--- config.mk ---
export PLATFORM = asap7
export DESIGN_NAME = bcd_to_bin
export DESIGN_NICKNAME = d
export VERILOG_FILES = /design/src/rtl/bcd_pkg.sv /design/src/rtl/bcd_digit_adj.sv /design/src/rtl/bcd_to_bin.sv
export SDC_FILE = /design/constraint.sdc
export NUM_CORES = 1
export LEC_CHECK = 0
export CORE_ASPECT_RATIO = 0.7
export CORE_MARGIN = 1
export CORE_UTILIZATION = 50
export CORNER = TC
export CTS_CLUSTER_SIZE = 8
export DETAILED_ROUTE_END_ITERATION = 8
export DONT_BUFFER_PORTS = 1
export GPL_TIMING_DRIVEN = 0
export PLACE_DENSITY = 0.75
export SLEW_MARGIN = 5
export SYNTH_ARGS = -nofsm -noshare
export SYNTH_HDL_FRONTEND = slang
export SYNTH_SLANG_ARGS = --single-unit
--- constraint.sdc ---
# times in ps, capacitances in fF
create_clock -name clk -period 310 [get_ports clk]
set_input_delay 46.5 -clock clk [delete_from_list [all_inputs] [get_ports clk]]
set_output_delay 46.5 -clock clk [all_outputs]
set_load 1 [all_outputs]
--- src/rtl/bcd_pkg.sv ---
// Shared definitions for the BCD-to-binary converter.
//   DIGIT_W       : bits per BCD digit
//   bcd_state_e   : converter state encoding
//   min_bin_width : minimum binary width able to hold any NDIG-digit decimal value
package bcd_pkg;

    localparam int unsigned DIGIT_W = 4;

    typedef enum logic [1:0] {
        S_IDLE  = 2'd0,
        S_SHIFT = 2'd1,
        S_DONE  = 2'd2
    } bcd_state_e;

    // Smallest w with 2^w >= 10^ndig, i.e. ceil(log2(10^ndig)).
    function automatic int unsigned min_bin_width(input int unsigned ndig);
        longint unsigned lim;
        int unsigned     w;
        lim = 64'd1;
        w   = 0;
        for (int unsigned i = 0; i < ndig; i++) begin
            lim = lim * 64'd10;
        end
        while ((64'd1 << w) < lim) begin
            w++;
        end
        return w;
    endfunction

endpackage

--- src/rtl/bcd_digit_adj.sv ---
// Reverse double-dabble correction cell: a digit that is 8 or more after the
// right shift has 3 subtracted (mod 16).
//   i_digit   : shifted BCD digit
//   o_digit_c : corrected digit (combinational)
module bcd_digit_adj
    import bcd_pkg::*;
(
    input  logic [DIGIT_W-1:0] i_digit,
    output logic [DIGIT_W-1:0] o_digit_c
);

    always_comb begin
        o_digit_c = i_digit;
        if (i_digit >= DIGIT_W'(8)) begin
            o_digit_c = i_digit - DIGIT_W'(3);
        end
    end

endmodule

--- src/rtl/bcd_to_bin.sv ---
// Iterative BCD-to-binary converter (reverse double-dabble, one bit per cycle).
//   clk, rst_n           : clock, asynchronous active-low reset
//   in_valid / in_ready  : input handshake, bcd_in = packed BCD (digit 0 in [3:0])
//   out_valid / out_ready: output handshake
//   bin_out              : binary value (0 when err or when out_valid is low)
//   err                  : some input digit was greater than 9
module bcd_to_bin
    import bcd_pkg::*;
#(
    parameter int unsigned NDIG = 4,
    parameter int unsigned BW   = 14
) (
    input  logic                    clk,
    input  logic                    rst_n,
    input  logic                    in_valid,
    output logic                    in_ready,
    input  logic [DIGIT_W*NDIG-1:0] bcd_in,
    output logic                    out_valid,
    input  logic                    out_ready,
    output logic [BW-1:0]           bin_out,
    output logic                    err
);

    localparam int unsigned TW       = DIGIT_W * NDIG;
    localparam int unsigned CW       = $clog2(TW);
    localparam int unsigned MIN_BW   = min_bin_width(NDIG);
    localparam logic [CW-1:0] CNT_LAST = CW'(TW - 1);

    // Elaboration-time parameter legality check.
    if (NDIG < 1 || NDIG > 8) begin : g_bad_ndig
        $error("bcd_to_bin: NDIG out of range 1..8");
    end
    if (BW < MIN_BW) begin : g_bad_bw
        $error("bcd_to_bin: BW too small for NDIG digits");
    end

    bcd_state_e      r_state;
    bcd_state_e      w_state_nxt;
    logic [TW-1:0]   r_bcd;
    logic [TW-1:0]   r_bin;
    logic [CW-1:0]   r_cnt;
    logic            r_err;
    logic [BW-1:0]   r_bin_out;
    logic            r_err_out;
    logic            r_in_ready;
    logic            r_out_valid;

    logic [TW-1:0]   w_bcd_sh;
    logic [TW-1:0]   w_bin_sh;
    logic [TW-1:0]   w_bcd_adj;
    logic            w_last;
    logic            w_err_in;

    // One iteration: shift {bcd, bin} right, then correct each digit.
    assign w_bcd_sh = {1'b0, r_bcd[TW-1:1]};
    assign w_bin_sh = {r_bcd[0], r_bin[TW-1:1]};

    for (genvar g = 0; g < NDIG; g++) begin : g_adj
        bcd_digit_adj u_adj (
            .i_digit   (w_bcd_sh[g*DIGIT_W +: DIGIT_W]),
            .o_digit_c (w_bcd_adj[g*DIGIT_W +: DIGIT_W])
        );
    end

    assign w_last = (r_cnt == CNT_LAST);

    // Any input digit above 9.
    always_comb begin
        w_err_in = 1'b0;
        for (int i = 0; i < int'(NDIG); i++) begin
            if (bcd_in[i*DIGIT_W +: DIGIT_W] > DIGIT_W'(9)) begin
                w_err_in = 1'b1;
            end
        end
    end

    // State register.
    always_ff @(posedge clk or negedge rst_n) begin
        if (!rst_n) begin
            r_state <= S_IDLE;
        end else begin
            r_state <= w_state_nxt;
        end
    end

    // Next-state logic.
    always_comb begin
        w_state_nxt = r_state;
        case (r_state)
            S_IDLE:  if (in_valid)  w_state_nxt = S_SHIFT;
            S_SHIFT: if (w_last)    w_state_nxt = S_DONE;
            S_DONE:  if (out_ready) w_state_nxt = S_IDLE;
            default: w_state_nxt = S_IDLE;
        endcase
    end

    // Datapath, error latch and registered outputs.
    always_ff @(posedge clk or negedge rst_n) begin
        if (!rst_n) begin
            r_bcd       <= '0;
            r_bin       <= '0;
            r_cnt       <= '0;
            r_err       <= 1'b0;
            r_bin_out   <= '0;
            r_err_out   <= 1'b0;
            r_in_ready  <= 1'b1;
            r_out_valid <= 1'b0;
        end else begin
            r_in_ready  <= (w_state_nxt == S_IDLE);
            r_out_valid <= (w_state_nxt == S_DONE);
            case (r_state)
                S_IDLE: begin
                    if (in_valid) begin
                        r_bcd <= bcd_in;
                        r_bin <= '0;
                        r_cnt <= '0;
                        r_err <= w_err_in;
                    end
                end
                S_SHIFT: begin
                    r_bcd <= w_bcd_adj;
                    r_bin <= w_bin_sh;
                    r_cnt <= w_last ? '0 : r_cnt + CW'(1);
                    // Final iteration: publish the result alongside out_valid.
                    if (w_last) begin
                        r_bin_out <= r_err ? '0 : BW'(w_bin_sh);
                        r_err_out <= r_err;
                    end
                end
                S_DONE: begin
                    if (out_ready) begin
                        r_bin_out <= '0;
                        r_err_out <= 1'b0;
                    end
                end
                default: begin
                    r_cnt <= '0;
                end
            endcase
        end
    end

    assign in_ready  = r_in_ready;
    assign out_valid = r_out_valid;
    assign bin_out   = r_bin_out;
    assign err       = r_err_out;

endmodule
--- asap7_excerpts/config.mk ---
# Excerpt of asap7/config.mk
# The design's config.mk overrides what is set with ?=.
export DONT_USE_CELLS          = *x1p*_ASAP7* *xp*_ASAP7*
export DONT_USE_CELLS          += SDF* ICG*
export MIN_ROUTING_LAYER       ?= M2
export MIN_CLK_ROUTING_LAYER   ?= M4
export MAX_ROUTING_LAYER       ?= M7
--- asap7_excerpts/tech.lef ---
# Excerpt of asap7/lef/asap7_tech_1x_201209.lef
LAYER M1
  TYPE ROUTING ;
  DIRECTION VERTICAL ;
  PITCH 0.036 ;
  WIDTH 0.018 ;
END M1
LAYER M2
  TYPE ROUTING ;
  DIRECTION HORIZONTAL ;
  WIDTH 0.018 ;
  PITCH 0.045 0.036 ;
END M2
LAYER M3
  TYPE ROUTING ;
  DIRECTION VERTICAL ;
  PITCH 0.036 ;
  WIDTH 0.018 ;
END M3
LAYER M4
  TYPE ROUTING ;
  DIRECTION HORIZONTAL ;
  PITCH 0.048 ;
  WIDTH 0.024 ;
END M4
LAYER M5
  TYPE ROUTING ;
  DIRECTION VERTICAL ;
  PITCH 0.048 ;
  WIDTH 0.024 ;
END M5
LAYER M6
  TYPE ROUTING ;
  DIRECTION HORIZONTAL ;
  PITCH 0.064 ;
  WIDTH 0.032 ;
END M6
LAYER M7
  TYPE ROUTING ;
  DIRECTION VERTICAL ;
  PITCH 0.064 ;
  WIDTH 0.032 ;
  TYPE ROUTING ;
  DIRECTION VERTICAL ;
END M7
# Excerpt of asap7/lef/asap7sc7p5t_28_R_1x_220121a.lef
SITE asap7sc7p5t
  CLASS CORE ;
  SIZE 0.054 BY 0.270 ;
END asap7sc7p5t
--- asap7_excerpts/setRC.tcl ---
# Excerpt of asap7/setRC.tcl
# kohm/um and fF/um, for estimates until the routed wires are extracted.
set_layer_rc -layer M2 -resistance 4.62311E-02 -capacitance 1.84542E-01
set_layer_rc -layer M3 -resistance 3.63251E-02 -capacitance 1.53955E-01
set_layer_rc -layer M4 -resistance 2.03083E-02 -capacitance 1.89434E-01
set_layer_rc -layer M5 -resistance 1.93005E-02 -capacitance 1.71593E-01
set_layer_rc -layer M6 -resistance 1.18619E-02 -capacitance 1.76146E-01
set_layer_rc -layer M7 -resistance 1.25311E-02 -capacitance 1.47030E-01
set_wire_rc -signal -resistance 3.23151E-02 -capacitance 1.73323E-01
set_wire_rc -clock -resistance 5.13971E-02 -capacitance 1.44549E-01
--- asap7_excerpts/cells.lib ---
/* Excerpt of the cell library that the flow read, with its values unchanged. Cells: for some kinds
   of gate, the type with the most total area after synthesis of run 1. Some cells of the worst
   setup path after layout of run 1 are included. Some of that path's arcs have their delay table,
   in full. All files have the units and conditions of the first. Everything else is left out. */
/* asap7/lib/NLDM/asap7sc7p5t_INVBUF_RVT_TT_nldm_220122.lib.gz */
library (asap7sc7p5t_INVBUF_RVT_TT_nldm_211120) {
  delay_model : table_lookup;
  capacitive_load_unit (1,ff);
  leakage_power_unit : "1pW";
  time_unit : "1ps";
  voltage_unit : "1V";
  input_threshold_pct_fall : 50;
  input_threshold_pct_rise : 50;
  nom_temperature : 25;
  nom_voltage : 0.7;
  output_threshold_pct_fall : 50;
  output_threshold_pct_rise : 50;
  slew_lower_threshold_pct_fall : 10;
  slew_lower_threshold_pct_rise : 10;
  slew_upper_threshold_pct_fall : 90;
  slew_upper_threshold_pct_rise : 90;
  operating_conditions (PVT_0P7V_25C) {
    process : 1;
    temperature : 25;
    voltage : 0.7;
  }
  lu_table_template (delay_template_7x7_x1) {
    variable_1 : input_net_transition;
    variable_2 : total_output_net_capacitance;
  }
  cell (BUFx6f_ASAP7_75t_R) {
    area : 0.1458;
    pin (Y) {
      direction : output;
      function : "A";
      timing () {
        related_pin : "A";
        timing_sense : positive_unate;
        timing_type : combinational;
        cell_fall (delay_template_7x7_x1) {
          index_1 ("5, 10, 20, 40, 80, 160, 320");
          index_2 ("2.88, 5.76, 11.52, 23.04, 46.08, 92.16, 184.32");
          values ( \
            "15.8558, 18.1043, 21.8641, 28.5753, 41.4033, 66.7055, 117.228", \
            "17.6858, 19.9362, 23.7036, 30.4251, 43.2495, 68.5685, 119.083", \
            "21.2604, 23.4789, 27.2467, 33.9522, 46.7578, 72.028, 122.543", \
            "27.2737, 29.6023, 33.501, 40.2615, 53.0502, 78.4474, 128.971", \
            "35.5785, 38.1133, 42.1747, 49.1103, 61.9839, 87.2891, 137.748", \
            "46.8189, 49.6562, 54.0969, 61.3466, 74.2953, 99.6163, 150.213", \
            "62.2754, 65.5446, 70.569, 78.3292, 91.6669, 116.761, 167" \
          );
        }
      }
    }
    pin (A) {
      direction : input;
      capacitance : 1.20287;
    }
  }
  cell (INVx1_ASAP7_75t_R) {
    area : 0.04374;
    leakage_power () {
      value : 51.1588;
    }
    pin (Y) {
      direction : output;
      function : "!A";
    }
    pin (A) {
      direction : input;
      capacitance : 0.619928;
    }
  }
}
/* asap7/lib/NLDM/asap7sc7p5t_OA_RVT_TT_nldm_211120.lib.gz */
library (asap7sc7p5t_OA_RVT_TT_nldm_211120) {
  cell (OAI21x1_ASAP7_75t_R) {
    area : 0.11664;
    leakage_power () {
      value : 140.085;
    }
    pin (Y) {
      direction : output;
      function : "(!A1 * !A2) + (!B)";
    }
    pin (A1) {
      direction : input;
      capacitance : 1.1124;
    }
    pin (A2) {
      direction : input;
      capacitance : 0.952497;
    }
    pin (B) {
      direction : input;
      capacitance : 1.25069;
    }
  }
}
/* asap7/lib/NLDM/asap7sc7p5t_SEQ_RVT_TT_nldm_220123.lib */
library (asap7sc7p5t_SEQ_RVT_TT_nldm_220123) {
  lu_table_template (delay_template_7x7) {
    variable_1 : input_net_transition;
    variable_2 : total_output_net_capacitance;
  }
  cell (DFFASRHQNx1_ASAP7_75t_R) {
    area : 0.37908;
    leakage_power () {
      value : 288.555;
    }
    pin (QN) {
      direction : output;
      function : "IQN";
      timing () {
        related_pin : "CLK";
        timing_sense : non_unate;
        timing_type : rising_edge;
        cell_fall (delay_template_7x7) {
          index_1 ("5, 10, 20, 40, 80, 160, 320");
          index_2 ("0.72, 1.44, 2.88, 5.76, 11.52, 23.04, 46.08");
          values ( \
            "52.3163, 58.133, 67.2161, 80.6453, 102.26, 141.037, 216.121", \
            "54.0278, 59.8579, 68.9454, 82.3745, 103.994, 142.767, 217.848", \
            "57.3852, 63.2169, 72.3062, 85.7377, 107.359, 146.133, 221.215", \
            "63.0432, 68.8819, 77.9739, 91.4094, 113.046, 151.79, 226.828", \
            "71.2421, 77.1001, 86.1947, 99.6339, 121.274, 160.028, 235.072", \
            "82.509, 88.3227, 97.4044, 110.844, 132.466, 171.227, 246.26", \
            "97.6352, 103.419, 112.47, 125.896, 147.549, 186.348, 261.403" \
          );
        }
      }
    }
    pin (CLK) {
      direction : input;
      capacitance : 0.462899;
    }
    pin (D) {
      direction : input;
      capacitance : 0.561679;
    }
    pin (RESETN) {
      direction : input;
      capacitance : 0.73979;
    }
    pin (SETN) {
      direction : input;
      capacitance : 1.07945;
    }
    ff (IQN,IQNN) {
      clear : "!SETN";
      clocked_on : "CLK";
      next_state : "!D";
      preset : "!RESETN";
    }
  }
}
/* asap7/lib/NLDM/asap7sc7p5t_SIMPLE_RVT_TT_nldm_211120.lib.gz */
library (asap7sc7p5t_SIMPLE_RVT_TT_nldm_211120) {
  cell (NAND2x1_ASAP7_75t_R) {
    area : 0.08748;
    leakage_power () {
      value : 91.2355;
    }
    pin (Y) {
      direction : output;
      function : "(!A) + (!B)";
    }
    pin (A) {
      direction : input;
      capacitance : 0.990183;
    }
    pin (B) {
      direction : input;
      capacitance : 0.990331;
    }
  }
  cell (OR4x1_ASAP7_75t_R) {
    area : 0.10206;
    leakage_power () {
      value : 88.8269;
    }
    pin (Y) {
      direction : output;
      function : "(A) + (B) + (C) + (D)";
    }
    pin (A) {
      direction : input;
      capacitance : 0.596175;
    }
    pin (B) {
      direction : input;
      capacitance : 0.551855;
    }
    pin (C) {
      direction : input;
      capacitance : 0.547777;
    }
    pin (D) {
      direction : input;
      capacitance : 0.567232;
    }
  }
}
Use of the excerpt's cells after synthesis of run 1
instances and area
  library cell                   count  total area (µm²)
  DFFASRHQNx1                    54     20.470
  OAI21x1                        22     2.566
  OR4x1                          16     1.633
  INVx1                          35     1.531
  NAND2x1                        11     0.962
  BUFx6f                         3      0.437
  types not in the excerpt (21)  103    11.810
  total                          244    39.410

Slew, load and delay along the final worst setup path of run 1
Loads are pin plus wire capacitance. Wire resistance can move a delay away from a plain table lookup.

start of the path
  kind = register to register
  launch clock arrival = 58.4 ps

arc by arc
  library cell  pins       edges         input wire delay (ps)  input slew (ps)  load capacitance (fF)  cell delay (ps)  output arrival (ps)
  DFFASRHQNx1   CLK to QN  rise to fall  0.0                    47.4             3.76                   83.4             141.8
  OR3x1         A to Y     fall to fall  0.1                    45.2             3.42                   47.6             189.5
  OR4x1         D to Y     fall to fall  0.5                    31.4             1.50                   45.8             235.7
  BUFx6f        A to Y     fall to fall  0.2                    19.9             8.22                   24.8             260.6
  BUFx12f       A to Y     fall to fall  0.8                    15.0             7.49                   20.2             281.6
  OR4x1         C to Y     fall to fall  0.7                    10.4             1.39                   40.8             323.2
  OAI21x1       B to Y     fall to rise  0.2                    19.1             0.86                   10.2             333.5

end of the path
  data arrival time = 333.7 ps
  data required time = 349.4 ps
  slack = 15.7 ps

==> impl_metrics.json, run 1 <==
{
  "wl_um": 699,
  "worstPathMaxFanout": 10,
  "drv_slew": 0,
  "cts.sinks": 54,
  "relSlewSlack": 0.255,
  "crit_top_cell": "OR4x1",
  "floorplan.rows": 27,
  "synthTopCellsByArea": "DFFASRHQNx1 52%, OAI21x1 6.5%, OAI22x1 5.5%",
  "r2r_slack_ps": 16,
  "drtIter0Drc": 108,
  "core_um2": 77.2,
  "die-area_um2": 119,
  "ctsResizeCount": 0,
  "cts_buffers": 5,
  "whs_path_depth": 3,
  "worstSetupStartpointType": "flop",
  "insertion_delay_ps": 59,
  "final_antenna_net_count": 0,
  "synth_top_area_frac": 0.519,
  "tritoncts": "built",
  "grtUsageTotal": 0.0738,
  "leakage_nw": 28.8,
  "yosysTopAreaCell": "DFFASRHQNx1",
  "area_delta_synth_final_pct": 14.7,
  "setup-violations-final": 0,
  "reg2reg_to": "bin_out[6]",
  "fp.dieH_um": 9.43,
  "synth_cell_types": 27,
  "crit_path_max_incr_delay_ps": 83,
  "crit_arrival_ps": 334,
  "synth.yosys.warnings": 1,
  "pin_count": 37,
  "outcome": "finished clean",
  "post_drt_wl_per_cell_um": 1.85,
  "ir_drop_v": 0.00699,
  "finalHoldWorstSlack_ps": 3.28,
  "cap_viol_max_count": 0,
  "first_pass_iters": 4,
  "via_per_inst": 7.00,
  "syn_area_um2": 39.4,
  "min-delay-start": "bcd_in[7]",
  "postSynthCellCount": 244,
  "final.min_clock_period_ps": 294,
  "fmax_mhz": 3400,
  "min_path_type": "input pin to flop",
  "path_class": "flop to flop",
  "reg2reg_depth": 6,
  "synth_flop_cell": "DFFASRHQNx1",
  "hold_end": "r_bcd[7]",
  "fin_skew_ps": 5.54,
  "dp_hpwl_um": 502,
  "worst_pin_slew_ps": 239,
  "grt_max_degree": 55,
  "cp_data_required_time_ps": 349,
  "critPathCaptureType": "flop",
  "cp_cell_sequence": "OR3x1 > OR4x1 > BUFx6f > BUFx12f > OR4x1 > OAI21x1",
  "avgSynthCellArea_um2": 0.162,
  "gp_congestion": 0.571,
  "cts_root_buf": "BUFx2",
  "yosysMostFrequentCell": "DFFASRHQNx1",
  "vias": 2638,
  "diodes": 0,
  "ys_seq_area_frac": 0.519,
  "dp_cells": 351,
  "initial_core_util": 0.511,
  "finalNetCount": 342,
  "rsz0062_at_grt": "no",
  "fin_cells": 377,
  "fin_setup_tns_ps": 0,
  "synthTopCellsByCount": "54 x DFFASRHQNx1, 35 x INVx1, 22 x OAI21x1",
  "power.density_nw_per_um2": 22000,
  "r2r-start": "r_cnt[0]",
  "io_buffers": 0,
  "hold_viol": 0,
  "grt_pass1_vias": 2404,
  "route.detailed.drc": 0,
  "cp_slowest_cell": "DFFASRHQNx1",
  "htreeDepth": 2,
  "async_flop_share": 1.00,
  "clockBufferDepth": 2,
  "yosys_register_bits": 54,
  "drive_gt1_frac": 0.254,
  "grt_pass1_wl_um": 1140,
  "timing.final.crit_share": 0.949,
  "path_clk_slew_ps": 47,
  "utilization": 0.586,
  "overflow": 0,
  "die_x_um": 12.6
}
[flip-flops by register name (all words and copies together) (netlist names)]
| signal | flops |
|---|---|
| r_err | 1 |
| err | 1 |
| r_bin | 15 |
| r_bcd | 16 |
| bin_out | 14 |
| r_cnt | 4 |
| in_ready | 1 |
| r_state | 1 |
| out_valid | 1 |
[layout by cell type, fill, tap and decap left out, drive strengths merged, types with 2 or more instances in the layout]
master	count
INV	37
XNOR2	6
TIEHI	54
AOI21	5
OR2	5
OR4	16
OA222	2
OA211	8
NAND2	11
AND3	2
AO21	3
AOI22	3
DFFASRHQN	54
OR3	11
OAI22	15
OAI21	22
OA21	14
BUF	39
AO221	6
AND2	6
[metal layers]
metal | GRT usage | wire length (µm) | vias up
M1 | - | - | 956
M2 | 0.180 | 275 | 1472
M3 | 0.139 | 323 | 168
M4 | 0.0198 | 65 | 42
M5 | 0.0228 | 33 | 0
M6 | 0 | 0 | 0
M7 | 0 | 0 | -
[metrics by stage]
step	setup WS (ps)	power, mW	area (µm²)
finish	15.7	0.993	45.2
global route	9.58	1.03	45.2
CTS	16.3	0.995	44.9
detailed placement	20.7	0.901	43.3
global placement	24.3	0.894	43.3
floorplan	35.8	0.845	41.7
[where the power goes]
group | switching (mW) | internal (mW) | leakage [nW]
clock network | 0.0660 | 0.0228 | 0.588
registers | 0.0962 | 0.321 | 8.79
logic | 0.241 | 0.247 | 19.4
[worst max-delay path: cells and delay by family (launching register included)]
kind | cells | cell delay (ps)
buffers and inverters | 2 | 45
and+or+nand+nor | 3 | 134
DFF | 1 | 83
AOI/OAI and AO/OA | 1 | 10
[cell type report]
class | count | area, µm²
plain buffers | 15 | 1.57
fillers | 400 | 31.9
flip-flops and latches | 54 | 20.5
clock inverters | 2 | 0.160
inverters | 35 | 1.53
multi-input cells | 139 | 15.8
well taps | 54 | 1.57
repair buffers | 18 | 1.31
clock buffers | 6 | 0.437
tie cells | 54 | 2.36
[timing repair]
item	in CTS	in global routing
hold buffers	14	4
endpoints found under the hold margin	64	4
setup buffers	0	0
[logic make-up after synthesis]
family | share of synthesized area
compound gates | 0.252
flops | 0.519
simple gates | 0.124
buf+inv | 0.0788
xor+xnor | 0.0244
other cells | 0.00111
[worst max-delay path by stage]
stage	from	to	slack, ps
final	r_cnt[0]	bin_out[6]	16
after CTS	r_cnt[0]	bin_out[6]	16
after global placement	r_cnt[0]	bin_out[11]	24
after detailed placement	r_cnt[0]	bin_out[11]	21
after global routing	r_cnt[0]	bin_out[11]	10
after floorplan	r_cnt[0]	bin_out[10]	36
(Power assumes the default switching activity.)
==> run 2, diff against run 1 <==
--- a/config.mk
+++ b/config.mk
@@ -9,6 +9,7 @@
 export CORE_MARGIN = 1
 export CORE_UTILIZATION = 50
 export CORNER = TC
+export CTS_BUF_LIST = BUFx16f_ASAP7_75t_R
 export CTS_CLUSTER_SIZE = 8
 export DETAILED_ROUTE_END_ITERATION = 8
 export DONT_BUFFER_PORTS = 1
==> impl_metrics.json, run 2 (same netlist as run 1, synthesis figures left out) <==
{
  "outcome": "finished clean",
  "finalHoldWorstSlack_ps": 9.71,
  "wl_um": 697,
  "layout_common_cells": "54 x DFFASRHQNx1, 54 x TIEHIx1, 36 x INVx1",
  "cts.sinks": 54,
  "area_delta_synth_final_pct": 14.8,
  "reg2reg_to": "bin_out[8]",
  "ctsResizeCount": 0,
  "setup-violations-final": 0,
  "overflow": 0,
  "relSlewSlack": 0.238,
  "rsz0062_at_grt": "no",
  "worstSetupStartpointType": "flop",
  "pin_count": 37,
  "route.detailed.drc": 0,
  "htreeDepth": 2,
  "die_x_um": 12.6,
  "grt_pass1_wl_um": 1130,
  "regMostFlops": "r_bcd",
  "wl_m3_um": 326,
  "core_um2": 77.2,
  "fmax_mhz": 3510,
  "hold_viol": 0,
  "endpoint": "bin_out[8]",
  "grt_max_degree": 55,
  "worstPathMaxFanout": 10,
  "fin_setup_tns_ps": 0,
  "cts_root_buf": "BUFx16f",
  "initial_core_util": 0.511,
  "dp_hpwl_um": 502,
  "power.density_nw_per_um2": 24200,
  "min_path_type": "input pin to flop",
  "nFillCells": 392,
  "fin_skew_ps": 3.33,
  "gp_congestion": 0.571,
  "grtUsageTotal": 0.0737,
  "grt_pass1_vias": 2340,
  "crit_arrival_ps": 307,
  "via_per_inst": 7.19,
  "r2r-start": "r_cnt[1]",
  "path_class": "flop to flop",
  "worst_pin_slew_ps": 244,
  "ir_drop_v": 0.00746,
  "first_pass_iters": 4,
  "route.m4.wl_um": 64,
  "cp_data_required_time_ps": 331,
  "insertion_delay_ps": 42,
  "timing.final.crit_share": 0.920,
  "drv_slew": 0,
  "drive_gt1_frac": 0.212,
  "min-delay-start": "bcd_in[15]",
  "r2r_slack_ps": 25,
  "floorplan.rows": 27,
  "finalNetCount": 326,
  "drtIter0Drc": 116,
  "die-area_um2": 119,
  "critPathCaptureType": "flop",
  "post_drt_wl_per_cell_um": 1.93,
  "cts_setup_buffers": 0,
  "cap_viol_max_count": 0,
  "final_antenna_net_count": 0,
  "path_clk_slew_ps": 15,
  "critPathLaunch": "r_cnt[1]",
  "cts_buffers": 5,
  "leakage_nw": 29.6,
  "tritoncts": "built",
  "largest_reg_flops": 16,
  "diodes": 0,
  "clockBufferDepth": 2,
  "wl_m2_um": 270,
  "final.min_clock_period_ps": 285,
  "fp.dieH_um": 9.43,
  "io_buffers": 0,
  "vias": 2597,
  "cts_hold_buf": 2,
  "reg2reg_depth": 6
}
==> run 2: cell count changes in the layout (fill, tap and decap cells not counted), sizes merged <==
cell,change
BUF,-17
INV,+1
==> run 2: routing by layer <==
| layer | global-route usage | up-vias | part of all wire |
|---|---|---|---|
| M5 | 0.0239 | 0 | 0.050 |
| M2 | 0.180 | 1475 | 0.39 |
| M4 | 0.0222 | 40 | 0.092 |
| M1 | - | 924 | - |
| M7 | 0 | - | 0 |
| M3 | 0.136 | 158 | 0.47 |
| M6 | 0 | 0 | 0 |
==> run 2: critical path, cell delays in order, from the launching register on <==
cell and delay, ps:
DFFASRHQNx1 72, OR3x1 47, OR4x1 46, BUFx6f 24, BUFx12f 20, OR4x1 41
OAI21x1 10
==> run 2: through the flow <==
stage / cell area [µm²] / std cells / total power, mW / util / setup WS [ps]
global placement: 43.3 / 351 / 0.894 / 0.561 / 24.3
global route: 45.3 / 361 / 1.13 / 0.587 / 18.9
CTS: 45.3 / 361 / 1.10 / 0.587 / 26.3
finish: 45.3 / 361 / 1.10 / 0.587 / 24.9
detailed placement: 43.3 / 351 / 0.901 / 0.561 / 20.7
floorplan: 41.7 / 297 / 0.845 / - / 35.8
==> run 2: area by class of cell <==
class | count | area (µm²) | share of cell area
Clock buffer | 5 | 1.60 | 0.0354
Timing Repair Buffer | 2 | 0.146 | 0.00322
Tap cell | 54 | 1.57 | 0.0348
Clock inverter | 3 | 0.204 | 0.00451
Inverter | 35 | 1.53 | 0.0338
Tie cell | 54 | 2.36 | 0.0522
Buffer | 15 | 1.57 | 0.0348
Sequential cell | 54 | 20.5 | 0.452
Multi-Input combinational cell | 139 | 15.8 | 0.349
==> run 2: how the worst min path moves through the flow <==
stage	cells past startpoint	slack, ps	endpoint
floorplan	0	20	in_ready
global placement	0	26	bin_out[11]
detailed placement	0	26	bin_out[13]
CTS	1	10	r_bcd[15]
global route	1	8	r_bcd[15]
finish	1	10	r_bcd[15]
==> run 2: power breakdown <==
part           switching, mW  internal, mW
Sequential            0.0963         0.325
Clock                 0.0782         0.115
Combinational          0.240         0.242
Total                  0.415         0.682
==> run 3, diff against run 2 <==
--- a/config.mk
+++ b/config.mk
@@ -6,10 +6,10 @@
 export NUM_CORES = 1
 export LEC_CHECK = 0
 export CORE_ASPECT_RATIO = 0.7
-export CORE_MARGIN = 1
+export CORE_MARGIN = 1.5
 export CORE_UTILIZATION = 50
 export CORNER = TC
-export CTS_BUF_LIST = BUFx16f_ASAP7_75t_R
+export CTS_BUF_LIST = BUFx4_ASAP7_75t_R BUFx8_ASAP7_75t_R
 export CTS_CLUSTER_SIZE = 8
 export DETAILED_ROUTE_END_ITERATION = 8
 export DONT_BUFFER_PORTS = 1
==> impl_metrics.json, run 3 (same netlist as run 1, synthesis figures left out) <==
{
  "diodes": 0,
  "critPathCaptureType": "flop",
  "pin_count": 37,
  "whs_path_depth": 2,
  "reg2reg_depth": 6,
  "via_per_inst": 7.04,
  "clockBufferDepth": 2,
  "cts_hold_buf": 9,
  "min-delay-start": "bcd_in[15]",
  "fp.dieH_um": 10.4,
  "core_um2": 77.2,
  "finalNetCount": 333,
  "wl_um": 709,
  "p_sw_mw": 0.400,
  "fin_skew_ps": 4.00,
  "cts_buffers": 5,
  "power.density_nw_per_um2": 22500,
  "grt_max_degree": 55,
  "cts.sinks": 54,
  "drive_gt1_frac": 0.232,
  "overflow": 0,
  "path_clk_slew_ps": 29,
  "hold_viol": 0,
  "swShare": 0.397,
  "fmax_mhz": 3480,
  "cp_data_required_time_ps": 351,
  "worst-path-buf-inv": 2,
  "cp_cell_sequence": "OR3x1 > OR4x1 > BUFx6f > BUFx12f > OR4x1 > OAI21x1",
  "drtIter0Drc": 92,
  "grt_pass1_vias": 2341,
  "p_clk_frac": 0.106,
  "ir_drop_v": 0.00732,
  "floorplan.rows": 27,
  "cp_slowest_cell": "DFFASRHQNx1",
  "power.share.combinational": 0.480,
  "highest_layer": "M5",
  "outcome": "finished clean",
  "crit_arrival_ps": 328,
  "path_class": "flop to flop",
  "total_power_mw": 1.01,
  "worstPathMaxFanout": 10,
  "regMostFlops": "r_bcd",
  "area_delta_synth_final_pct": 13.7,
  "final.min_clock_period_ps": 288,
  "route.detailed.drc": 0,
  "dp_hpwl_um": 518,
  "hold_end": "r_bcd[15]",
  "reg2reg_to": "bin_out[8]",
  "wl_m3_um": 328,
  "grtUsageTotal": 0.0620,
  "layout_common_cells": "54 x DFFASRHQNx1, 54 x TIEHIx1, 35 x INVx1",
  "vias": 2590,
  "die_x_um": 13.6,
  "insertion_delay_ps": 59,
  "fin_setup_tns_ps": 0,
  "min_path_type": "input pin to flop",
  "r2r_slack_ps": 22,
  "r2r-start": "r_cnt[0]",
  "cap_viol_max_count": 0,
  "relSlewSlack": 0.226,
  "cts_root_buf": "BUFx4",
  "htreeDepth": 2,
  "route.m4.wl_um": 63,
  "utilization": 0.580,
  "p_seq_frac": 0.414,
  "post_drt_wl_per_cell_um": 1.93,
  "leakage_nw": 28.4,
  "final_antenna_net_count": 0,
  "wl_m2_um": 277,
  "rsz0062_at_grt": "no",
  "crit_top_cell": "OR4x1",
  "largest_reg_flops": 16,
  "drv_slew": 0,
  "p_int_mw": 0.608,
  "gp_congestion": 0.544,
  "ctsResizeCount": 0,
  "die-area_um2": 142,
  "timing.final.crit_share": 0.928,
  "initial_core_util": 0.511,
  "crit_family": "simple AND/OR/NAND/NOR gates",
  "worst_pin_slew_ps": 248,
  "crit_path_max_incr_delay_ps": 80,
  "grt_pass1_wl_um": 1160,
  "worstSetupStartpointType": "flop",
  "dp_cells": 351,
  "setup-violations-final": 0,
  "first_pass_iters": 2,
  "fin_cells": 368,
  "io_buffers": 0,
  "tritoncts": "built",
  "cts_setup_buffers": 0
}
==> run 3: layer usage <==
metal	vias up	track usage
M7	-	0
M6	0	0
M5	0	0.0224
M4	35	0.0212
M3	145	0.111
M2	1472	0.151
M1	938	-
==> run 3: worst max-delay path by stage <==
stage / start / end / slack, ps / cells past startpoint
5_1_grt: r_cnt[0] / bin_out[11] / 15 / 6
2_1_floorplan: r_cnt[0] / bin_out[10] / 36 / 6
6_report: r_cnt[0] / bin_out[8] / 22 / 6
4_1_cts: r_cnt[0] / bin_out[11] / 23 / 6
3_3_place_gp: r_cnt[0] / bin_out[11] / 24 / 6
3_5_place_dp: r_cnt[0] / bin_out[11] / 21 / 6
==> run 3: metrics by stage <==
stage | hold slack (ps) | area [µm²] | worst slack (ps)
finish | 3.48 | 44.8 | 22.4
detailed placement | 26.2 | 43.3 | 21.4
global placement | 26.8 | 43.3 | 24.0
CTS | 3.00 | 44.8 | 23.4
floorplan | 19.8 | 41.7 | 35.8
global route | 1.10 | 44.8 | 14.8
==> run 3: power by group through the flow <==
stage               clock (mW)  combinational (mW)  sequential, mW
floorplan                    0               0.433           0.412
global placement             0               0.473           0.422
detailed placement           0               0.478           0.424
CTS                      0.109               0.486           0.418
global route             0.115               0.508           0.425
finish                   0.107               0.484           0.417
==> run 3: worst reg2reg max path, stage by stage, from the launching register on <==
cell	delay, ps
DFFASRHQNx1	80
OR3x1	48
OR4x1	45
BUFx6f	24
BUFx12f	22
OR4x1	42
OAI21x1	10
==> run 3: area by class of cell <==
cell class                 count  area [µm²]
inverter                      35        1.53
fill                         412        32.4
sequential                    54        20.5
tap                           54        1.57
clock buffer                   6       0.685
clock inverter                 2       0.146
timing repair buffer           9       0.656
multi-input combinational    139        15.8
tie                           54        2.36
buffer                        15        1.57
